**config.mk**
```make
export PLATFORM = asap7
export DESIGN_NAME = retire_monitor
export DESIGN_NICKNAME = d
export VERILOG_FILES = /design/src/rtl/retire_pkg.sv /design/src/rtl/pc_trace_fifo.sv /design/src/rtl/retire_monitor.sv
export SDC_FILE = /design/constraint.sdc
export NUM_CORES = 1
export LEC_CHECK = 0
export BUFFER_PORTS_ARGS = -buffer_cell BUFx2_ASAP7_75t_R
export CELL_PAD_IN_SITES_DETAIL_PLACEMENT = 0
export CELL_PAD_IN_SITES_GLOBAL_PLACEMENT = 1
export CORE_MARGIN = 0.75
export CORE_UTILIZATION = 29
export CORNER = BC
export DETAILED_ROUTE_END_ITERATION = 7
export PLACE_DENSITY_LB_ADDON = 0.25
export SLEW_MARGIN = 0
export SYNTH_ARGS = -nofsm -noshare
export SYNTH_HDL_FRONTEND = slang
export SYNTH_SLANG_ARGS = --single-unit
```
**constraint.sdc**
```tcl
# times in ps, capacitances in fF
create_clock -name i_clk -period 392 [get_ports i_clk]
set_input_delay 19.6 -clock i_clk [delete_from_list [all_inputs] [get_ports i_clk]]
set_output_delay 19.6 -clock i_clk [all_outputs]
set_load 10 [all_outputs]
```
**src/rtl/retire_pkg.sv**
```systemverilog
// Shared types, widths and helpers for the retirement monitor.
package retire_pkg;

  localparam int unsigned CNT_W = 32;
  localparam int unsigned PC_W  = 32;

  typedef enum logic [1:0] {
    ST_IDLE   = 2'd0,
    ST_RUN    = 2'd1,
    ST_HALTED = 2'd2,
    ST_HUNG   = 2'd3
  } state_e;

  // Increment that sticks at all-ones instead of wrapping.
  function automatic logic [CNT_W-1:0] sat_inc(input logic [CNT_W-1:0] v);
    return (v == '1) ? v : v + 1'b1;
  endfunction

endpackage

```
**src/rtl/pc_trace_fifo.sv**
```systemverilog
// Trace FIFO of retired PCs: first-word fall-through, overwrites oldest when full.
module pc_trace_fifo
  import retire_pkg::*;
#(
  parameter int unsigned DEPTH = 8
) (
  input  logic            clk,
  input  logic            rst_n,
  input  logic            push,
  input  logic [PC_W-1:0] push_pc,
  input  logic            pop,
  output logic [PC_W-1:0] head_pc,
  output logic            empty,
  output logic            ovf
);

  localparam int unsigned AW = (DEPTH > 1) ? $clog2(DEPTH) : 1;

  logic [PC_W-1:0] mem [DEPTH];
  logic [AW-1:0]   wr_ptr;
  logic [AW-1:0]   rd_ptr;
  logic [AW:0]     count;
  logic            full;
  logic            do_pop;
  logic            drop;

  assign full    = (count == (AW+1)'(DEPTH));
  assign empty   = (count == '0);
  assign do_pop  = pop && !empty;
  // A push into a full FIFO without a pop evicts the oldest entry.
  assign drop    = push && full && !do_pop;
  assign head_pc = empty ? '0 : mem[rd_ptr];

  // Pointer, occupancy and sticky overflow bookkeeping.
  always_ff @(posedge clk) begin
    if (!rst_n) begin
      wr_ptr <= '0;
      rd_ptr <= '0;
      count  <= '0;
      ovf    <= 1'b0;
    end else begin
      if (push)
        wr_ptr <= wr_ptr + 1'b1;
      if (do_pop || drop)
        rd_ptr <= rd_ptr + 1'b1;
      if (push && !do_pop && !full)
        count <= count + 1'b1;
      else if (do_pop && !push)
        count <= count - 1'b1;
      if (drop)
        ovf <= 1'b1;
    end
  end

  // Storage write; no reset needed since reads are masked while empty.
  always_ff @(posedge clk) begin
    if (rst_n && push)
      mem[wr_ptr] <= push_pc;
  end

endmodule

```
**src/rtl/retire_monitor.sv**
```systemverilog
// Retirement monitor: counts cycles/retires/bubbles/redirects, detects halt and hang.
module retire_monitor
  import retire_pkg::*;
#(
  parameter int unsigned HANG_LIMIT  = 1000,
  parameter int unsigned HALT_REPEAT = 4,
  parameter int unsigned DEPTH       = 8
) (
  input  logic             i_clk,
  input  logic             i_rst_n,
  input  logic [PC_W-1:0]  i_pc_debug,
  input  logic             i_insn_vld,
  input  logic             i_trace_rd,
  output logic [1:0]       o_state,
  output logic             o_done,
  output logic             o_hang,
  output logic [CNT_W-1:0] o_cycle_cnt,
  output logic [CNT_W-1:0] o_retired_cnt,
  output logic [CNT_W-1:0] o_bubble_cnt,
  output logic [CNT_W-1:0] o_redirect_cnt,
  output logic [PC_W-1:0]  o_trace_pc,
  output logic             o_trace_empty,
  output logic             o_trace_ovf
);

  localparam int unsigned IR_W  = $clog2(HANG_LIMIT + 1);
  localparam int unsigned REP_W = $clog2(HALT_REPEAT);

  state_e           state, state_n;
  logic [CNT_W-1:0] cycle_cnt, cycle_cnt_n;
  logic [CNT_W-1:0] retired_cnt, retired_cnt_n;
  logic [CNT_W-1:0] bubble_cnt, bubble_cnt_n;
  logic [CNT_W-1:0] redirect_cnt, redirect_cnt_n;
  logic [PC_W-1:0]  last_pc, last_pc_n;
  logic [REP_W-1:0] rep, rep_n, rep_inc;
  logic [IR_W-1:0]  idle_run, idle_run_n, idle_inc;
  logic             trace_push;

  assign rep_inc  = rep + 1'b1;
  assign idle_inc = idle_run + 1'b1;

  // State and counter registers.
  always_ff @(posedge i_clk) begin
    if (!i_rst_n) begin
      state        <= ST_IDLE;
      cycle_cnt    <= '0;
      retired_cnt  <= '0;
      bubble_cnt   <= '0;
      redirect_cnt <= '0;
      last_pc      <= '0;
      rep          <= '0;
      idle_run     <= '0;
    end else begin
      state        <= state_n;
      cycle_cnt    <= cycle_cnt_n;
      retired_cnt  <= retired_cnt_n;
      bubble_cnt   <= bubble_cnt_n;
      redirect_cnt <= redirect_cnt_n;
      last_pc      <= last_pc_n;
      rep          <= rep_n;
      idle_run     <= idle_run_n;
    end
  end

  // Next-state, counter update and trace push decision.
  always_comb begin
    state_n        = state;
    cycle_cnt_n    = cycle_cnt;
    retired_cnt_n  = retired_cnt;
    bubble_cnt_n   = bubble_cnt;
    redirect_cnt_n = redirect_cnt;
    last_pc_n      = last_pc;
    rep_n          = rep;
    idle_run_n     = idle_run;
    trace_push     = 1'b0;
    unique case (state)
      ST_IDLE: begin
        // The first retire starts the run and is never a redirect.
        if (i_insn_vld) begin
          state_n       = ST_RUN;
          cycle_cnt_n   = sat_inc(cycle_cnt);
          retired_cnt_n = sat_inc(retired_cnt);
          last_pc_n     = i_pc_debug;
          rep_n         = '0;
          idle_run_n    = '0;
          trace_push    = 1'b1;
        end
      end
      ST_RUN: begin
        cycle_cnt_n = sat_inc(cycle_cnt);
        if (i_insn_vld) begin
          retired_cnt_n = sat_inc(retired_cnt);
          idle_run_n    = '0;
          last_pc_n     = i_pc_debug;
          trace_push    = 1'b1;
          if (i_pc_debug != last_pc + PC_W'(4))
            redirect_cnt_n = sat_inc(redirect_cnt);
          if (i_pc_debug == last_pc) begin
            rep_n = rep_inc;
            if (rep_inc == REP_W'(HALT_REPEAT - 1))
              state_n = ST_HALTED;
          end else begin
            rep_n = '0;
          end
        end else begin
          bubble_cnt_n = sat_inc(bubble_cnt);
          idle_run_n   = idle_inc;
          if (idle_inc == IR_W'(HANG_LIMIT))
            state_n = ST_HUNG;
        end
      end
      default: ;
    endcase
  end

  pc_trace_fifo #(
    .DEPTH(DEPTH)
  ) u_trace (
    .clk     (i_clk),
    .rst_n   (i_rst_n),
    .push    (trace_push),
    .push_pc (i_pc_debug),
    .pop     (i_trace_rd),
    .head_pc (o_trace_pc),
    .empty   (o_trace_empty),
    .ovf     (o_trace_ovf)
  );

  assign o_state        = state;
  assign o_done         = (state == ST_HALTED);
  assign o_hang         = (state == ST_HUNG);
  assign o_cycle_cnt    = cycle_cnt;
  assign o_retired_cnt  = retired_cnt;
  assign o_bubble_cnt   = bubble_cnt;
  assign o_redirect_cnt = redirect_cnt;

endmodule

```
Word-level counts from Yosys, hierarchy flattened
Memories as Yosys holds them, arrays and structs flattened. A register that Yosys moved wholly into a read port is not among the register bits. Index checks and enable logic that the tools add are counted.

Memories kept: 1. Bits of input ports: 36. Bits in writable memories: 256. Bits in registers: 185. Output and inout port bits: 166. Word-level logic and storage cells: 94.

Memory list: u_trace.mem (words 8, width 32, read ports 1, clocked after memory_dff 1, write ports 1, RTL line pc_trace_fifo.sv:19) `logic [PC_W-1:0] mem [DEPTH];`.

Equality and inequality tests: 17. Multiplexer cells: 25. Reductions and logical operators: 24. Add/subtract/negate cells: 11. Bitwise gates (word level): 4.

Operator list (number): $add A32 B1 Y32 const B (4); $eq A32 B32 Y1 const B (4); $mux W32 (3); $pmux W32 S2 (1); $add A32 B3 Y32 const B (1); $eq A32 B32 Y1 (1); $ne A32 B32 Y1 (1); $mux W10 (2); $pmux W10 S2 (1); $mux W2 (8); $add A10 B1 Y10 const B (1); $eq A10 B10 Y1 const B (1); $ne A3 B3 Y1 const B (3); $reduce_and A3 Y1 (3); $mux W4 (2); $pmux W2 S2 (2); $logic_and A1 B1 Y1 (7); $add A3 B1 Y3 const B (2); $eq A2 B2 Y1 const B (3); $mux W3 (2); $reduce_and A5 Y1 (1); $add A4 B1 Y4 const B (1); $eq A4 B4 Y1 const B (1); $logic_not A1 Y1 (4); 13 further kinds (22).

Longest topological paths before layout
Gate-level depths: netlist of the first run.

Word-level depth: 8. Mapped depth: 12. Mapped depth without buffers: 8.

Cells and area by module
Synthesis of the first run repeated with hierarchy kept, for this count alone.

Cell total of the unflattened synthesis: 2580. Area, all modules: 323.822 um^2.

By module, submodules not included: pc_trace_fifo (seq. area each 78.732 um^2, instances 1, cells each 1451, area an instance 181.667 um^2); retire_monitor (seq. area each 50.738 um^2, instances 1, cells each 1129, area an instance 142.155 um^2).

Least setup slack after synthesis of the first run
No wires, ideal clock.

Path kind: register -> register. Start point: reg last_pc[3]. End point: reg redirect_cnt[26] (netlist: o_redirect_cnt[26]). Data arrival time: 308.0 ps. Period minus slack after synthesis: 323.2 ps. Slack: 68.8 ps. Path buffers: 2. Library setup time: 15.2 ps. Data required time: 376.8 ps. Cell stages (with the launch flop): 11. Cell sequence: DFFHQNx1 OR5x1 OR4x2 OR3x1 XNOR2x1 OR5x1 OR5x1 BUFx6f BUFx12f NAND3x1 OA211x2.

Word-level cells in the longest chain between the ends: 3.

Ends and longest elaborated chain: start: declaration (RTL line retire_monitor.sv:34) `logic [PC_W-1:0] last_pc, last_pc_n;`; start signal: assignment (RTL line retire_monitor.sv:59) `last_pc <= last_pc_n;`; $add A32 B3 Y32 (RTL line retire_monitor.sv:96) `if (i_pc_debug != last_pc + PC_W'(4))`; $ne A32 B32 Y1 (RTL line retire_monitor.sv:96); $reduce_and A4 Y1 (no source line); end signal: assignment (RTL line retire_monitor.sv:58) `redirect_cnt <= redirect_cnt_n;`; end: declaration (RTL line retire_monitor.sv:33) `logic [CNT_W-1:0] redirect_cnt, redirect_cnt_n;`.

Every way passes these cells. A chain may end at the register's enable or synchronous reset.

==> results of run 1 <==
registers in the layout (all words and copies together) (netlist names), named ones only:
register,flops
idle_run,10
last_pc,32
o_bubble_cnt,32
o_cycle_cnt,32
o_redirect_cnt,32
o_retired_cnt,32
o_state,2
rep,2
u_trace.count,4
u_trace.mem,256
u_trace.ovf,1
u_trace.rd_ptr,3
u_trace.wr_ptr,3
final cells by class:
class	count	share of cell area
timing repair buffer	382	0.08081
sequential	444	0.3572
clock inverter	5	0.002452
inverter	286	0.03449
multi-input combinational	1704	0.4717
tap	311	0.02501
clock buffer	42	0.02842
worst min-delay path, cell delays in order:
cell and delay (ps):
BUFx2 11, BUFx2 17, BUFx2 25, OA21x2 20
cells by family after synthesis:
group | after synthesis
AND/OR/NAND/NOR | 947
XOR/XNOR | 84
flip-flops | 444
buffers and inverters | 481
AO/OA/AOI/OAI | 673
cells in the final DEF, fill, tap and decap left out, drive strengths merged:
cell type / count
AND4: 9
AND5: 17
AO32: 3
NAND3: 5
OA211: 181
XNOR2: 68
AND3: 101
BUF: 424
OR2: 41
AOI22: 3
NAND2: 417
AO22: 2
OR4: 60
XOR2: 16
OR3: 127
AO31: 1
AOI21: 16
OA31: 2
NOR3: 9
CKINVDC: 2
AO21: 135
AOI221: 1
OAI21: 49
OA21: 280
NOR2: 76
AND2: 53
OR5: 32
INV: 289
DFFHQN: 444
repair_timing:
| item | CTS | global route |
|---|---|---|
| resized for setup | 0 | 1 |
| setup endpoints to repair | 0 | 6 |
| hold buffers | 134 | 0 |
| endpoints found under the hold margin | 304 | 0 |
Yosys cell counts:
cell	n	area (um^2)
DFFHQNx1	444	129.5
NAND2x1	417	36.48
INVx1	286	12.51
OA21x2	280	28.58
BUFx2	186	13.56
OA211x2	181	21.11
AO21x1	135	11.81
OR3x1	127	11.11
AND3x1	101	8.835
NOR2x1	76	6.648
XNOR2x2	67	10.75
OR4x1	59	6.022
AND2x2	53	4.636
OAI21x1	49	5.715
OR2x2	41	3.587
OR5x1	32	3.732
AND5x1	17	1.983
AOI21x1	16	1.866
XOR2x2	16	2.566
AND4x1	9	0.9185
NOR3x1	9	1.443
BUFx6f	5	0.7290
NAND3x1	5	0.8019
AO32x1	3	0.3499
AOI22x1	3	0.4374
BUFx3	3	0.2624
AO22x1	2	0.2624
OA31x2	2	0.4374
AO31x2	1	0.2333
AOI221x1	1	0.2041
BUFx12f	1	0.2624
OR4x2	1	0.1166
XNOR2x1	1	0.1750
metal layers:
| metal | track usage | wire length [um] |
|---|---|---|
| M5 | 0.01262 | 178 |
| M4 | 0.01529 | 566 |
| M6 | 0 | 0 |
| M2 | 0.1962 | 3607 |
| M7 | 0 | 0 |
| M3 | 0.1561 | 3876 |
how the worst min path moves through the flow:
stage / slack [ps] / endpoint / cells after the start / startpoint
floorplan: 27 / u_trace.ovf / 2 / i_trace_rd
CTS: 1 / u_trace.mem[1][10] / 4 / i_pc_debug[10]
finish: 7 / u_trace.mem[2][7] / 4 / i_pc_debug[7]
global route: 5 / u_trace.mem[7][7] / 4 / i_pc_debug[7]
detailed placement: 37 / u_trace.ovf / 1 / u_trace.ovf
global placement: 37 / u_trace.ovf / 1 / u_trace.ovf
stage by stage:
stage               setup slack, ps  utilization  power (mW)  std cells
finish                        10.36       0.3225       5.524       3174
global placement              10.76       0.3038       4.161       2993
detailed placement            9.270       0.3038       4.166       2993
floorplan                     68.78            -       3.859       2629
CTS                           14.99       0.3225       5.566       3174
global route                  4.631       0.3225       5.683       3174
report_power, final:
group | total [mW] | internal [mW] | switching [mW]
logic | 1.97 | 0.871 | 1.09
registers | 2.18 | 2.02 | 0.158
clock network | 1.38 | 0.734 | 0.648
==> results.yml, run 1 <==
critical_path:
  crit_path_start_kind: "flop"
  end_kind: "primary output"
  r2r_setup_slack_ps: 14
  cpMaxStageDelayCell: "DFFHQNx3"
  crit_type: "reg -> out"
  arrival_ps: 362
  cp_top_family: "compound AO/OA/AOI/OAI gates"
  path_depth: 5
  cp_num_buf_inv: 2
  crit_end: "o_trace_pc[22]"
  crit_path_frequent_cell: "OA211x2"
  max_stage_delay_ps: 70
  reg2regPathDepth: 9
  r2r_start: "last_pc[13]"
  crit_chain: "BUFx6f > OA211x2 > OR3x1 > OA211x2 > BUFx2"
  path_max_fanout: 60
  critical_path_required_ps: 372
  r2r_end: "o_redirect_cnt[6]"
clock_tree:
  root_buffer: "BUFx8"
  clock_latency_ps: 77
  clk_path_buf_depth: 3
  cts_tree: "done"
  clk_pin_slew_ps: 14
  cts_setup_buffers: 0
  cts_num_sinks: 444
  htree_levels: 1
  cts_buffers: 27
status:
  outcome: "complete, no violations"
synth:
  synth-xor-area-share: 0.04117
  ys_seq_area_frac: 0.3952
  synth_fa_ha_area_frac: 0
  synth_comb_area_leader: "simple AND/OR/NAND/NOR gates"
  ys_seq_elements: 444
  synthSimpleGateAreaFrac: 0.2635
  syn_inst: 2629
  synth_compound_area_frac: 0.2167
  ys_types: 33
  synth_warnings: 1
  syn_avg_cell_area_um2: 0.1246
  syn_area_um2: 327.6
  syn-num-nets: 2665
final_layout:
  drive_gt1_frac: 0.3776
  final_nets: 2881
  regArea_um2: 129.5
  diodes: 0
  area_delta_synth_final_pct: 10.70
  multiInputGateArea_um2: 171.1
  final_area_um2: 362.7
  nFillCells: 5238
floorplan:
  die_w_um: 35.11
  dieHeight_um: 35.11
  initial_utilization: 0.2913
  placementRows: 124
  dieArea_um2: 1233
  core_area_um2: 1125
  pin_count: 202
global_routing:
  grt_max_degree: 103
  overflow: 0
  grt_pass1_vias: 21669
  grt_pass1_wl_mm: 12.32
  grtUsageTotal: 0.07844
timing:
  hold_viol: 0
  tightest_slew_ps: 209.1
  skew_ps: 8.869
  finalHoldWorstSlack_ps: 6.552
  fin_crit_sh: 0.9736
  fmax_mhz: 2620
  period_needed_ps: 381.6
  rsz0062_at_grt: "false"
  relSlewSlack: 0.3466
  finalSetupViolations: 0
  slew_violations: 0
  tns_ps: 0
routing:
  routed_wl_mm: 8.228
  vias: 23924
  drc: 0
  wl_per_cell_um: 2.592
  vias_per_cell: 7.537
  ant_nets: 0
  drt_pass1_iterations: 4
  drt_iter0_markers: 479
power:
  p_per_area_nw_per_um2: 15230
  vdd_ir_drop_max_v: 0.004682
  power.leakage_nw: 240.5
placed_design:
  place_area_um2: 341.6
  dp.final_hpwl_mm: 5.274
  port_buffers: 201
  place_congestion: 0.5597
hold_path:
  hold_class: "in -> reg"
flow_run:
  drv_cap: 0
Note: power is estimated with default switching activity, not from simulation.
==> inputs of run 2 (changes only) <==
clock period = 380 ps   (was 392 ps; I/O delays follow)
==> results.yml, run 2 (synthesized netlist as in run 1, its figures left out) <==
status:
  outcome: "complete, no violations"
routing:
  vias: 24070
  routed_wl_mm: 8.297
  drt-m2-wl_mm: 3.629
  dr_wl_m3_mm: 3.910
  drt_pass1_iterations: 4
  vias_per_cell: 7.529
  ant_nets: 0
  drt_iter0_markers: 517
  drc: 0
  wl_per_cell_um: 2.595
  route.m4.wl_um: 569
placed_design:
  port_buffers: 201
  place_congestion: 0.5561
  dp.final_hpwl_mm: 5.324
timing:
  tns_ps: 0
  slew_violations: 0
  hold_viol: 0
  skew_ps: 10.62
  rsz0062_at_grt: "false"
  relSlewSlack: 0.4491
  tightest_slew_ps: 176.3
  fin_crit_sh: 0.9485
  fmax_mhz: 2775
  period_needed_ps: 360.4
  finalSetupViolations: 0
floorplan:
  initial_utilization: 0.2913
  placementRows: 124
  dieArea_um2: 1233
  pin_count: 202
  die_w_um: 35.11
  dieHeight_um: 35.11
  core_area_um2: 1125
final_layout:
  largest_register: "u_trace.mem"
  area_delta_synth_final_pct: 11.54
  layout.cells.most_common_list: "DFFHQNx1 (442), NAND2x1 (415), BUFx2 (341)"
  final_nets: 2901
  final_common_cell: "DFFHQNx1"
  largest_reg_flops: 256
  drive_gt1_frac: 0.3822
  diodes: 0
critical_path:
  arrival_ps: 434
  crit_path_start_kind: "flop"
  path_max_fanout: 25
  critical_path_required_ps: 453
  crit_type: "reg -> reg"
  end_kind: "flop"
global_routing:
  use_m3: 0.1575
  grt_max_degree: 128
  grt_util_m4: 0.01601
  grtUsageTotal: 0.07891
  top_usage_layer: "M2"
  grt_pass1_vias: 21744
  overflow: 0
  m2_usage: 0.1965
  grt_pass1_wl_mm: 12.37
power:
  power.leakage_nw: 243.8
  p_per_area_nw_per_um2: 15980
  vdd_ir_drop_max_v: 0.005166
  power.total_mw: 5.838
clock_tree:
  cts_tree: "done"
  clk_path_buf_depth: 3
  clock_latency_ps: 79
  cts_setup_buffers: 0
  cts_buffers: 27
  clk_pin_slew_ps: 16
  htree_levels: 1
  cts_num_sinks: 444
  root_buffer: "BUFx8"
hold_path:
  hold_class: "in -> reg"
flow_run:
  drv_cap: 0
## run 2: changes by cell type in the layout (fill, tap and decap cells not counted), moves of 2 or more
cell,before,now
BUFx3,35,53
BUFx6f,13,8
BUFx12,2,4
BUFx2,339,341
BUFx24,1,3
BUFx4f,7,5
CKINVDCx5p33,2,0
INVx5,1,3
INVx8,0,2
## run 2: worst paths after layout
check	cells past startpoint	start	slack, ps	end
hold / removal	4	i_pc_debug[20]	4	u_trace.mem[6][20]
setup reg to reg	10	last_pc[4]	20	o_redirect_cnt[15]
setup / recovery	10	last_pc[4]	20	o_redirect_cnt[15]
hold reg to reg	1	o_bubble_cnt[31]	40	o_bubble_cnt[31]
## run 2: timing repair
item                      in CTS  in global routing
hold buffers                 140                  0
gates resized for setup        0                  0
hold endpoints to repair     315                  0
## run 2: stage by stage
step | instance area, um^2 | cells | utilization | setup slack, ps | hold WS (ps)
global placement | 342.5 | 3006 | 0.3046 | 23.31 | 36.52
CTS | 365.1 | 3196 | 0.3247 | 25.31 | 0.1129
finish | 365.4 | 3197 | 0.3250 | 19.58 | 4.161
detailed placement | 342.5 | 3006 | 0.3046 | 23.43 | 36.66
global route | 365.4 | 3197 | 0.3250 | 11.90 | 1.815
floorplan | 327.6 | 2629 | - | 56.78 | 26.51
## run 2: where the power goes
group / internal (mW) / switching [mW]
clock network: 0.852 / 0.708
registers: 2.08 / 0.169
logic: 0.904 / 1.12
## run 2: metal layers
layer / vias up / share of wire
M7: - / 0
M5: 0 / 0.023
M1: 9292 / -
M6: 0 / 0
M2: 13516 / 0.44
M3: 1105 / 0.47
M4: 157 / 0.069
## run 2: worst max-delay path, cell delays in order, from the launching register on
cell,delay (ps)
DFFHQNx1,46
OR5x1,39
BUFx3,26
OR2x2,36
OR4x1,33
XOR2x2,29
NAND2x1,7
OR5x1,42
BUFx3,32
AO21x1,24
OA211x2,25
## run 2: cell type report
cell class / instances / area, um^2
repair buffers: 402 / 30.91
fillers: 5200 / 759.1
inverters: 286 / 12.51
flip-flops and latches: 444 / 129.5
well taps: 311 / 9.069
clock inverters: 10 / 1.283
multi-input cells: 1704 / 171.0
clock buffers: 40 / 11.12
==> inputs of run 3 (changes only) <==
ABC_AREA = 1   (was not set)
==> results.yml, run 3 <==
critical_path:
  end_kind: "primary output"
  r2r_start: "o_cycle_cnt[0]"
  crit_path_start_kind: "flop"
  crit_path_frequent_cell: "AO21x1"
  crit_type: "reg -> out"
  max_stage_delay_ps: 62
  crit_chain: "INVx2 > BUFx6f > AO21x1 > AO21x1 > AO21x1 > AOI21x1 > BUFx2"
  critical_path_required_ps: 361
  path_max_fanout: 33
  arrival_ps: 341
  cpMaxStageDelayCell: "DFFHQNx2"
  reg2regPathDepth: 12
synth:
  yosys-top-cells-area: "DFFHQNx1 (37%), NAND2x1 (11%), OA21x2 (9.0%)"
  synth_warnings: 1
  yosysTopAreaCellShare: 0.3712
  syn_avg_cell_area_um2: 0.1254
  ys_types: 34
  syn-num-nets: 2817
  yosysMostFrequentCell: "NAND2x1"
  ys_seq_elements: 444
  syn_inst: 2781
  syn_area_um2: 348.8
  synthFlopType: "DFFHQNx1"
  ys_seq_area_frac: 0.3712
  ys_top_cells_by_count: "NAND2x1 (448), DFFHQNx1 (444), AO21x1 (360)"
  synth_top_area_cell: "DFFHQNx1"
  async_flop_share: 0
routing:
  wl_per_cell_um: 2.579
  ant_nets: 0
  drt_iter0_markers: 312
  vias_per_cell: 7.266
  drc: 0
  vias: 24313
  drt_pass1_iterations: 4
  routed_wl_mm: 8.629
timing:
  relSlewSlack: 0.2006
  finalSetupViolations: 0
  fin_crit_sh: 0.9462
  period_needed_ps: 359.6
  rsz0062_at_grt: "false"
  skew_ps: 11.26
  tightest_slew_ps: 255.8
  slew_violations: 0
  tns_ps: 0
  fmax_mhz: 2781
  hold_viol: 0
final_layout:
  utilization: 0.3222
  layout.cells.most_common_list: "DFFHQNx1 (443), NAND2x1 (440), AO21x1 (360)"
  nFillCells: 5636
  final_nets: 3041
  largest_register: "u_trace.mem"
  diodes: 0
  drive_gt1_frac: 0.3326
  area_delta_synth_final_pct: 10.66
  final_common_cell: "DFFHQNx1"
  finalNonFillerCells: 3346
  largest_reg_flops: 256
clock_tree:
  ctsResizeCount: 0
  htree_levels: 1
  root_buffer: "BUFx8"
  cts_tree: "done"
  cts_num_sinks: 444
  cts_buffers: 26
  clk_path_buf_depth: 3
  clk_pin_slew_ps: 16
  clock_latency_ps: 79
floorplan:
  pin_count: 202
  die_w_um: 36.18
  dieHeight_um: 36.18
  placementRows: 128
  initial_utilization: 0.2911
  core_area_um2: 1198
  dieArea_um2: 1309
global_routing:
  grt_pass1_vias: 22714
  grtUsageTotal: 0.07771
  overflow: 0
  grt_max_degree: 119
  grt_pass1_wl_mm: 12.95
power:
  power.leakage_nw: 249.3
  vdd_ir_drop_max_v: 0.004956
  p_per_area_nw_per_um2: 15830
placed_design:
  place_congestion: 0.5550
  dp.final_hpwl_mm: 5.635
  port_buffers: 201
  dp.cells: 3163
hold_path:
  min_from: "i_pc_debug[7]"
  hold_class: "in -> reg"
  timing.hold.worst_path_depth: 4
flow_run:
  drv_cap: 0
status:
  outcome: "complete, no violations"
==> run 3: through the flow <==
step | area (um^2) | setup slack [ps] | hold slack [ps] | total power, mW
floorplan | 348.8 | 76.45 | 35.12 | 4.254
global placement | 364.3 | 38.25 | 35.90 | 4.611
detailed placement | 364.3 | 37.13 | 36.21 | 4.619
CTS | 386.0 | 17.33 | 0.04290 | 6.149
global route | 386.0 | 3.902 | 0.08026 | 6.293
finish | 386.0 | 20.43 | 3.022 | 6.111
==> run 3: repair_timing <==
action	in CTS	in global routing
endpoints found under the hold margin	335	0
setup buffers	0	0
hold buffers	135	0
==> run 3: where the power goes <==
group / switching (mW) / total, mW / internal, mW
clock network: 0.694 / 1.50 / 0.810
logic: 1.34 / 2.32 / 0.980
registers: 0.173 / 2.29 / 2.12
==> run 3: final timing paths <==
path                  endpoint  slack [ps]
max             o_trace_pc[29]          20
min          u_trace.mem[6][7]           3
max reg2reg    o_cycle_cnt[22]          29
min reg2reg    o_bubble_cnt[2]          36
==> run 3: cell families (layout without fill, tap and decap cells) <==
| logic type | Yosys count | count (layout) | share of synthesized area |
|---|---|---|---|
| and+or+nand+nor | 933 | 933 | 0.2527 |
| xor gates and xnor gates | 113 | 113 | 0.05208 |
| DFF | 444 | 444 | 0.3712 |
| AOI/OAI and AO/OA | 889 | 889 | 0.2560 |
| buffers and inverters | 402 | 646 | 0.06801 |
==> run 3: cell type report <==
type	count	area, um^2	area share
flip-flops and latches	444	129.5	0.3355
well taps	321	9.360	0.02425
inverters	216	9.594	0.02485
repair buffers	382	29.64	0.07679
multi-input cells	1935	196.1	0.5080
clock inverters	13	1.371	0.003551
clock buffers	35	10.47	0.02712
==> run 3: worst max-delay path, delay by kind of cell, from the launching register on <==
family / cells / cell delay [ps]
AOI/OAI and AO/OA: 4 / 70
buffers and inverters: 3 / 112
DFF: 1 / 62
==> run 3: routing by layer <==
metal  vias up  wire length, um  GRT usage
M6           0                0          0
M5           0              151    0.01002
M4         140              549    0.01452
M3         940             4260     0.1643
M7           -                0          0
M2       13665             3669     0.1858
M1        9568                -          -
